### src/rtl/mfp_ahb_acc_fifo_pkg.sv
// Shared register map and control-word layout for the accelerometer sample FIFO.
// Imported by mfp_ahb_acc_fifo; also the home of the decoder-visible offsets.
package mfp_ahb_acc_fifo_pkg;

    // Word offsets within the slave window (HADDR[5:2])
    localparam logic [3:0] AddrCtrl   = 4'd0;
    localparam logic [3:0] AddrStatus = 4'd1;
    localparam logic [3:0] AddrDataXy = 4'd2;
    localparam logic [3:0] AddrDataZ  = 4'd3;

    localparam int unsigned CtrlEnableBit  = 0;
    localparam int unsigned CtrlClearBit   = 1;
    localparam int unsigned CtrlThreshLsb  = 8;
    localparam int unsigned CtrlDivLsb     = 16;

    localparam int unsigned StatusEmptyBit = 8;
    localparam int unsigned StatusFullBit  = 9;
    localparam int unsigned StatusOvfBit   = 10;

    typedef struct packed {
        logic [15:0] div;
        logic [4:0]  thresh;
        logic        enable;
    } acc_ctrl_t;

    // CLEAR is a strobe and is never stored, so it always reads back as 0
    function automatic logic [31:0] ctrl_word(input acc_ctrl_t c);
        logic [31:0] w;
        w = '0;
        w[CtrlEnableBit]       = c.enable;
        w[CtrlThreshLsb +: 5]  = c.thresh;
        w[CtrlDivLsb +: 16]    = c.div;
        return w;
    endfunction

endpackage

### src/rtl/mfp_sync_fifo.sv
// Single-clock FIFO with synchronous clear; push and pop may occur in the same cycle,
// including when full (the freed slot takes the new entry) or empty (pop is ignored).
module mfp_sync_fifo #(
    parameter int unsigned WIDTH      = 36,
    parameter int unsigned DEPTH_LOG2 = 4
) (
    input  logic                  clk,
    input  logic                  rst,
    input  logic                  clear,
    input  logic                  push,
    input  logic                  pop,
    input  logic [WIDTH-1:0]      wdata,
    output logic [WIDTH-1:0]      rdata,
    output logic                  full,
    output logic                  empty,
    output logic [DEPTH_LOG2:0]   count
);

    localparam int unsigned DEPTH = 1 << DEPTH_LOG2;
    localparam logic [DEPTH_LOG2:0] FullCount = (DEPTH_LOG2 + 1)'(DEPTH);

    logic [WIDTH-1:0]      mem [DEPTH];
    logic [DEPTH_LOG2-1:0] wr_ptr_q, rd_ptr_q;
    logic [DEPTH_LOG2:0]   count_q;
    logic                  do_push, do_pop;

    assign empty   = (count_q == '0);
    assign full    = (count_q == FullCount);
    assign count   = count_q;
    assign rdata   = mem[rd_ptr_q];
    assign do_pop  = pop & ~empty;
    assign do_push = push & (~full | do_pop);

    always_ff @(posedge clk) begin
        if (rst || clear) begin
            wr_ptr_q <= '0;
            rd_ptr_q <= '0;
            count_q  <= '0;
        end else begin
            if (do_push) wr_ptr_q <= wr_ptr_q + DEPTH_LOG2'(1);
            if (do_pop)  rd_ptr_q <= rd_ptr_q + DEPTH_LOG2'(1);
            if (do_push && !do_pop) begin
                count_q <= count_q + (DEPTH_LOG2 + 1)'(1);
            end else if (do_pop && !do_push) begin
                count_q <= count_q - (DEPTH_LOG2 + 1)'(1);
            end
        end
    end

    always_ff @(posedge clk) begin
        if (do_push) mem[wr_ptr_q] <= wdata;
    end

endmodule

### src/rtl/mfp_ahb_acc_fifo.sv
// AHB-lite slave that samples x/y/z acceleration at a programmable rate into a FIFO.
// Define MFP_ACC_FIFO_TS_EN to store a 16-bit cycle timestamp with each entry.
module mfp_ahb_acc_fifo
    import mfp_ahb_acc_fifo_pkg::*;
#(
    parameter int unsigned DEPTH_LOG2 = 4,
    parameter int unsigned AW         = 12
) (
    input  logic          HCLK,
    input  logic          HRESET,
    input  logic [3:0]    HADDR,
    input  logic [1:0]    HTRANS,
    input  logic [31:0]   HWDATA,
    input  logic          HWRITE,
    input  logic          HSEL,
    output logic [31:0]   HRDATA,
    input  logic [AW-1:0] x_acc,
    input  logic [AW-1:0] y_acc,
    input  logic [AW-1:0] z_acc,
    output logic          acc_irq
);

`ifdef MFP_ACC_FIFO_TS_EN
    localparam int unsigned EntryW = 3 * AW + 16;
`else
    localparam int unsigned EntryW = 3 * AW;
`endif

    acc_ctrl_t           ctrl_q;
    logic                wr_pend_q;
    logic [3:0]          wr_addr_q;
    logic [15:0]         div_q;
    logic                ovf_q;

    logic                aphase, rd_req, wr_ctrl, wr_status, clear;
    logic                tick, push, pop;
    logic [EntryW-1:0]   fifo_wdata, fifo_rdata;
    logic                fifo_full, fifo_empty;
    logic [DEPTH_LOG2:0] fifo_count;
    logic [31:0]         rd_val;
    logic                unused_bits;

    assign aphase    = HSEL & HTRANS[1];
    assign rd_req    = aphase & ~HWRITE;
    assign wr_ctrl   = wr_pend_q & (wr_addr_q == AddrCtrl);
    assign wr_status = wr_pend_q & (wr_addr_q == AddrStatus);
    assign clear     = wr_ctrl & HWDATA[CtrlClearBit];
    assign unused_bits = ^{HTRANS[0], HWDATA[7:2], HWDATA[15:13]};

    // Address phase is latched here; HWDATA arrives one edge later
    always_ff @(posedge HCLK) begin
        if (HRESET) begin
            wr_pend_q <= 1'b0;
            wr_addr_q <= '0;
        end else begin
            wr_pend_q <= aphase & HWRITE;
            wr_addr_q <= HADDR;
        end
    end

    always_ff @(posedge HCLK) begin
        if (HRESET) begin
            ctrl_q <= '0;
        end else if (wr_ctrl) begin
            ctrl_q.enable <= HWDATA[CtrlEnableBit];
            ctrl_q.thresh <= HWDATA[CtrlThreshLsb +: 5];
            ctrl_q.div    <= HWDATA[CtrlDivLsb +: 16];
        end
    end

    // >= rather than == so lowering DIV below the running count still ticks promptly
    assign tick = ctrl_q.enable & (div_q >= ctrl_q.div);
    assign push = tick & ~clear;
    assign pop  = rd_req & (HADDR == AddrDataZ) & ~fifo_empty;

    always_ff @(posedge HCLK) begin
        if (HRESET || clear || !ctrl_q.enable || tick) begin
            div_q <= '0;
        end else begin
            div_q <= div_q + 16'd1;
        end
    end

    always_ff @(posedge HCLK) begin
        if (HRESET || clear) begin
            ovf_q <= 1'b0;
        end else if (push && fifo_full && !pop) begin
            ovf_q <= 1'b1;
        end else if (wr_status && HWDATA[StatusOvfBit]) begin
            ovf_q <= 1'b0;
        end
    end

`ifdef MFP_ACC_FIFO_TS_EN
    logic [15:0] ts_q;

    always_ff @(posedge HCLK) begin
        if (HRESET) ts_q <= '0;
        else        ts_q <= ts_q + 16'd1;
    end

    assign fifo_wdata = {ts_q, z_acc, y_acc, x_acc};
`else
    assign fifo_wdata = {z_acc, y_acc, x_acc};
`endif

    mfp_sync_fifo #(
        .WIDTH      (EntryW),
        .DEPTH_LOG2 (DEPTH_LOG2)
    ) u_fifo (
        .clk   (HCLK),
        .rst   (HRESET),
        .clear (clear),
        .push  (push),
        .pop   (pop),
        .wdata (fifo_wdata),
        .rdata (fifo_rdata),
        .full  (fifo_full),
        .empty (fifo_empty),
        .count (fifo_count)
    );

    always_comb begin
        rd_val = '0;
        case (HADDR)
            AddrCtrl: rd_val = ctrl_word(ctrl_q);
            AddrStatus: begin
                rd_val[DEPTH_LOG2:0]   = fifo_count;
                rd_val[StatusEmptyBit] = fifo_empty;
                rd_val[StatusFullBit]  = fifo_full;
                rd_val[StatusOvfBit]   = ovf_q;
            end
            AddrDataXy: begin
                if (!fifo_empty) begin
                    rd_val[AW-1:0]  = fifo_rdata[AW-1:0];
                    rd_val[16 +: AW] = fifo_rdata[AW +: AW];
                end
            end
            AddrDataZ: begin
                if (!fifo_empty) begin
                    rd_val[AW-1:0] = fifo_rdata[2*AW +: AW];
`ifdef MFP_ACC_FIFO_TS_EN
                    rd_val[31:16]  = fifo_rdata[3*AW +: 16];
`endif
                end
            end
            default: rd_val = '0;
        endcase
    end

    always_ff @(posedge HCLK) begin
        if (HRESET)      HRDATA <= '0;
        else if (rd_req) HRDATA <= rd_val;
    end

    assign acc_irq = ctrl_q.enable & (32'(fifo_count) >= 32'(ctrl_q.thresh));

endmodule

### config.mk
export PLATFORM = ihp-sg13g2
export DESIGN_NAME = mfp_ahb_acc_fifo
export DESIGN_NICKNAME = d
export VERILOG_FILES = /design/src/rtl/mfp_ahb_acc_fifo_pkg.sv /design/src/rtl/mfp_sync_fifo.sv /design/src/rtl/mfp_ahb_acc_fifo.sv
export SDC_FILE = /design/constraint.sdc
export NUM_CORES = 1
export LEC_CHECK = 0
export BUFFER_PORTS_ARGS = -buffer_cell sg13g2_buf_2
export CAP_MARGIN = 30
export CORE_UTILIZATION = 60
export DETAILED_ROUTE_END_ITERATION = 10
export PLACE_DENSITY = 0.81
export SLEW_MARGIN = 10
export SYNTH_ARGS = -nofsm -noshare
export SYNTH_HDL_FRONTEND = slang
export SYNTH_SLANG_ARGS = --single-unit
### constraint.sdc
create_clock -name HCLK -period 3.4 [get_ports HCLK]
set_clock_uncertainty 0.1 [all_clocks]
set_input_delay 0.17 -clock HCLK [delete_from_list [all_inputs] [get_ports HCLK]]
set_output_delay 0.17 -clock HCLK [all_outputs]
set_load 0.01 [all_outputs]
Word-level counts from Yosys, hierarchy flattened
Memory sizes are Yosys's and may differ from the RTL's. A register that Yosys moved wholly into a read port is not among the register bits.
Cells that the tools add are included.
W data, S select, Z words.
Storage, ports and cells
  register bits: 89
  bits in latches: 0
  memory bits (writable): 576
  ROM bits: 0
  output and inout bits: 33
  word-level logic and storage cells: 77
  memories kept: 1
Cells by class
  $add $sub $neg: 5
  multipliers: 0
  divide/modulo/power cells: 0
  order comparisons: 2
  equality and inequality tests: 5
  shift operators: 0
  muxes and demuxes: 18
  bitwise logic cells: 18
  reductions and logical operators: 17
Memory list
  u_fifo.mem: depth 16, width 36, rd ports 1, clocked after Yosys merged registers in 1, write ports 1, RTL line mfp_sync_fifo.sv:22  | logic [WIDTH-1:0] mem [DEPTH];
Operators with widths (count)
  $mux W12: 3
  $pmux W12 S2: 1
  $pmux W5 S4: 1
  $add A16 B1 Y16 const B: 1
  $ge A16 B16 Y1: 1
  $and A1 B1 Y1: 13
  $mux W4: 3
  $pmux W3 S4: 1
  $mux W5: 2
  $add A4 B1 Y4 const B: 2
  $eq A4 B1 Y1 const B: 2
  $eq A4 B2 Y1 const B: 2
  $logic_not A4 Y1: 2
  $pmux W3 S2: 1
  $add A5 B1 Y5 const B: 1
  $eq A5 B5 Y1 const B: 1
  $ge A5 B5 Y1: 1
  $logic_and A1 B1 Y1: 5
  $logic_not A5 Y1: 1
  $mux W1: 5
  $sub A5 B1 Y5 const B: 1
  $logic_not A1 Y1: 4
  $not A1 Y1: 4
  $reduce_bool A2 Y1: 2
  3 further kinds: 5

Depth between registers and ports, before layout
  depth after elaboration: 11
  mapped depth: 15

By module
From an unflattened synthesis, not the netlist that was laid out.
Unflattened totals
  cells, all modules: 2081
  area, all modules: 56960.5 µm²
Modules (own cells, without submodules)
  mfp_sync_fifo: instances 1, cells each 1655, area an instance 50099.1 µm², sequential area each 29050.4 µm²
  mfp_ahb_acc_fifo: instances 1, cells each 426, area an instance 6861.5 µm², sequential area each 3576.2 µm²

Worst setup path after synthesis
Ideal clock, no wire load.
  path type: flip-flop to flip-flop
  start point: register ctrl_q[17] (netlist name)
  end point: memory u_fifo.mem[10][10]
  arrival: 1.656 ns
  setup slack: 1.521 ns
  cell stages (with the launch flop): 15
  buffers on the path: 6
  clock period less this slack: 1.879 ns
  path through: dfrbpq_1 -> buf_8 -> xor2_1 -> nor4_2 -> nand4_1 -> nor3_2 -> a221oi_1 -> buf_4 -> or2_1 -> buf_8 -> buf_16 -> nor3_2 -> buf_8 -> buf_16 -> mux2_1
On the way
  word-level cells in the longest chain between the ends: 6
Ends and longest elaborated chain
  start: declaration: RTL line mfp_ahb_acc_fifo.sv:29  | acc_ctrl_t ctrl_q;
  $ge A16 B16 Y1: RTL line mfp_ahb_acc_fifo.sv:72  | assign tick = ctrl_q.enable & (div_q >= ctrl_q.div);
  $and A1 B1 Y1: RTL line mfp_ahb_acc_fifo.sv:72
  $and A1 B1 Y1: RTL line mfp_ahb_acc_fifo.sv:73  | assign push = tick & ~clear;
  $and A1 B1 Y1: RTL line mfp_sync_fifo.sv:32  | assign do_push = push & (~full | do_pop);
  $mux W1: RTL line mfp_sync_fifo.sv:51  | if (do_push) mem[wr_ptr_q] <= wdata;
  $mux W1 (not written as such): RTL line mfp_sync_fifo.sv:51
  end: declaration: RTL line mfp_sync_fifo.sv:22
Every way passes these cells.

Final worst setup path
  start point: input port HADDR[2]
  end point: memory u_fifo.mem[11][2]
On the way
  word-level cells in the longest chain between the ends: 8
Ends and longest elaborated chain
  start: declaration: RTL line mfp_ahb_acc_fifo.sv:11  | input logic [3:0] HADDR,
  $eq A4 B2 Y1: RTL line mfp_ahb_acc_fifo.sv:74  | assign pop = rd_req & (HADDR == AddrDataZ) & ~fifo_empty;
  $and A1 B1 Y1 (2 in series): RTL line mfp_ahb_acc_fifo.sv:74
  $and A1 B1 Y1: RTL line mfp_sync_fifo.sv:31  | assign do_pop = pop & ~empty;
  $or A1 B1 Y1: RTL line mfp_sync_fifo.sv:32
  $and A1 B1 Y1: RTL line mfp_sync_fifo.sv:32
  $mux W1: RTL line mfp_sync_fifo.sv:51
  $mux W1 (not written as such): RTL line mfp_sync_fifo.sv:51
Every way passes these cells.

==> qor.yml <==
ys_seq_area_share_pct: 56.7
maxSlewViolCount: 0
grt_pass1_vias: 20400
first_pass_iters: 5
seq_power_share_pct: 58.0
slowest_delay_ps: 830
syn_inst: 2089
violations: "max-fanout violations"
viasPerCell: 6.20
clkLatencyLatePin_ps: 350
cts_tree: "done"
clock-sinks: 666
detail-route-antenna-nets: 0
syn2layout_area_growth_pct: 18.4
p_per_area_nw_per_um2: 274
crit_arrival_ps: 3120
port_buffers: 97
p_leak_uw: 2.18
cts-resized-gates: 0
path_clk_slew_ps: 20
final_nets: 3117
grt_pass1_wl_um: 158000
synth.distinct_cells: 35
design_power_total_uw: 18600
fin_crit_sh_pct: 88.4
critPathMaxFanout: 8
drive_gt1_share_pct: 8.75
hp-class: "input pin to register"
period_needed_ps: 3000
core-area_um2: 94600
track_usage_pct: 11.5
rsz0062_at_grt: "no"
ys_warn_count: 1
gp_congestion: 0.457
netlist_area_um2: 57500
power.share.clock_pct: 38.7
antenna_found_initial: 0
hold_viol: 0
hold_ws_ps: 102
internal-power_uw: 15900
critical_path_class: "input pin to register"
grt_max_degree: 17
avgSynthCellArea_um2: 27.5
insertedDiodeCount: 0
p_comb_share_pct: 3.3
start_util_pct: 60.7
drv_fanout: 1
p_sw_uw: 2720
worstMarginPinSlew_ps: 990
critPathRequiredTime_ps: 3520
postCtsSetupBuffers: 0
wl_per_cell_um: 34.1
cts_root_buffer: "buf_16"
drt_iter0_markers: 842
fin_cells: 3050
max-cap-violations: 0
vias: 18900
status: "finished, violations left"
cts_buffer_depth: 3
hpwl_um: 75800
peakVddDrop_mv: 3.33
endpoint_kind: "register"
taps: 0
setup-tns-final_ps: 0
hold_depth: 3
gr-total-overflow: 0
n_fill_cell: 3591
clock.fmax_mhz: 333
die_y_um: 345
worstPathCellList: "dlygate4sd3_1 > buf_2 > nor2_1 > nand2_1 > nor3_1 > nor2_1 > nand3b_1 > nor3_1 > buf_1 > buf_1 > mux2_1"
final_util_pct: 71.9
cp_slowest_cell: "nor3_1"
slew-limit-headroom_pct: 60.5
dp_cells: 2873
wirelength_um: 104000
hold_buffers: 63
htree_levels: 4
cp-start-kind: "input pin"
ys_ff_latch: 666
setup_viol: 0
dieWidth_um: 345
p_sw_share_pct: 14.6
fp-row-count: 81
pin_count: 111
cts_made_buffers: 101
r2r_cells: 9
reg2reg_slack_ps: 470
dieArea_um2: 119000
drc: 0
==> logic make-up after synthesis <==
group                     Yosys count  synth area share (%)
AOI/OAI and AO/OA                 105                  1.91
xor gates and xnor gates           28                 0.707
buffers and inverters             269                  6.29
DFF                               666                  56.7
muxes                             770                  30.4
other                               2                0.0252
and+or+nand+nor                   249                  3.88
==> cell type report <==
type | instances | area, µm² | share of cell area (%)
Sequential cell | 666 | 32600 | 47.9
Multi-Input combinational cell | 1152 | 21200 | 31.2
Clock buffer | 114 | 5170 | 7.60
Tie cell | 669 | 4860 | 7.13
Timing Repair Buffer | 429 | 4070 | 5.98
Inverter | 20 | 109 | 0.160
==> Yosys cell counts <==
cell type / instances / area share, %
nand2_1: 73 / 0.92
nor2_2: 1 / 0.019
o21ai_1: 25 / 0.39
nor2b_1: 15 / 0.24
nor3_2: 7 / 0.20
tiehi: 1 / 0.013
xnor2_1: 17 / 0.43
mux2_1: 593 / 19
tielo: 1 / 0.013
a21oi_1: 44 / 0.69
nand3b_1: 3 / 0.066
nor3_1: 28 / 0.44
buf_2: 18 / 0.28
mux4_1: 177 / 12
nor4_1: 6 / 0.11
buf_16: 28 / 2.2
nand4_1: 7 / 0.13
nor2_1: 60 / 0.76
nor2b_2: 1 / 0.022
dfrbpq_1: 666 / 57
and4_1: 2 / 0.050
xor2_1: 11 / 0.28
and2_1: 5 / 0.079
nand3_1: 11 / 0.17
or2_1: 2 / 0.032
a221oi_1: 21 / 0.53
inv_1: 20 / 0.19
buf_8: 31 / 1.3
a21o_1: 3 / 0.066
buf_4: 13 / 0.33
nor4_2: 8 / 0.30
a22oi_1: 12 / 0.23
and3_1: 2 / 0.044
nand2b_1: 18 / 0.28
buf_1: 159 / 2.0
==> worst paths after layout <==
path                            from                           end
max                         HADDR[2]   u_fifo.mem[11][2]$_DFFE_PP_
max reg2reg      div_q[2]$_SDFF_PP0_   u_fifo.mem[11][2]$_DFFE_PP_
min                        x_acc[10]  u_fifo.mem[15][10]$_DFFE_PP_
min reg2reg  HRDATA[28]$_SDFFE_PP0P_       HRDATA[28]$_SDFFE_PP0P_
==> through the flow <==
| step | area [µm²] | setup slack (ps) |
|---|---|---|
| after CTS | 68100 | 463 |
| after global routing | 68100 | 248 |
| after floorplan | 62300 | 1520 |
| after global placement | 61900 | 542 |
| after detailed placement | 61900 | 465 |
| final | 68100 | 395 |
==> per-layer routing <==
layer / global-route usage, % / vias to the layer above / wire, µm
Metal5: 0 / - / 5
Metal4: 0.206 / 4 / 2720
Metal3: 18.3 / 388 / 46100
Metal2: 28.2 / 8926 / 55300
Metal1: - / 9577 / -
==> cells in the final DEF, fill, tap and decap left out, types with 17 or more instances in the layout <==
master	instances
nand2b_1	18
nor3_1	28
nor2_1	60
buf_16	114
mux2_1	593
tiehi	666
mux4_1	177
dlygate4sd3_1	63
nand2_1	73
buf_1	230
xnor2_1	17
o21ai_1	25
a221oi_1	21
inv_1	20
buf_2	124
a21oi_1	44
dfrbpq_1	666
==> sequential cells by signal (all words and copies together), names as in the netlist, named ones only <==
signal and flops:
u_fifo.count 5, u_fifo.mem 576, wr_pend_q 1, wr_addr_q 4, ctrl_q 22, u_fifo.rd_ptr_q 4
HRDATA 29, u_fifo.wr_ptr_q 4, div_q 16, ovf_q 1
==> power groups by stage <==
stage                     combinational [µW]  sequential [µW]  clock [µW]
after global placement                   543            10900           0
after CTS                                603            10800        7230
after global routing                     682            10800        7520
final                                    621            10800        7220
after detailed placement                 552            10900           0
after floorplan                          391            10900           0
==> worst max-delay path, delay by kind of cell <==
kind	cells	cell delay, ps
simple gates	6	1590
buf+inv	4	1170
mux	1	200
Power figures use the tool's default switching activity.
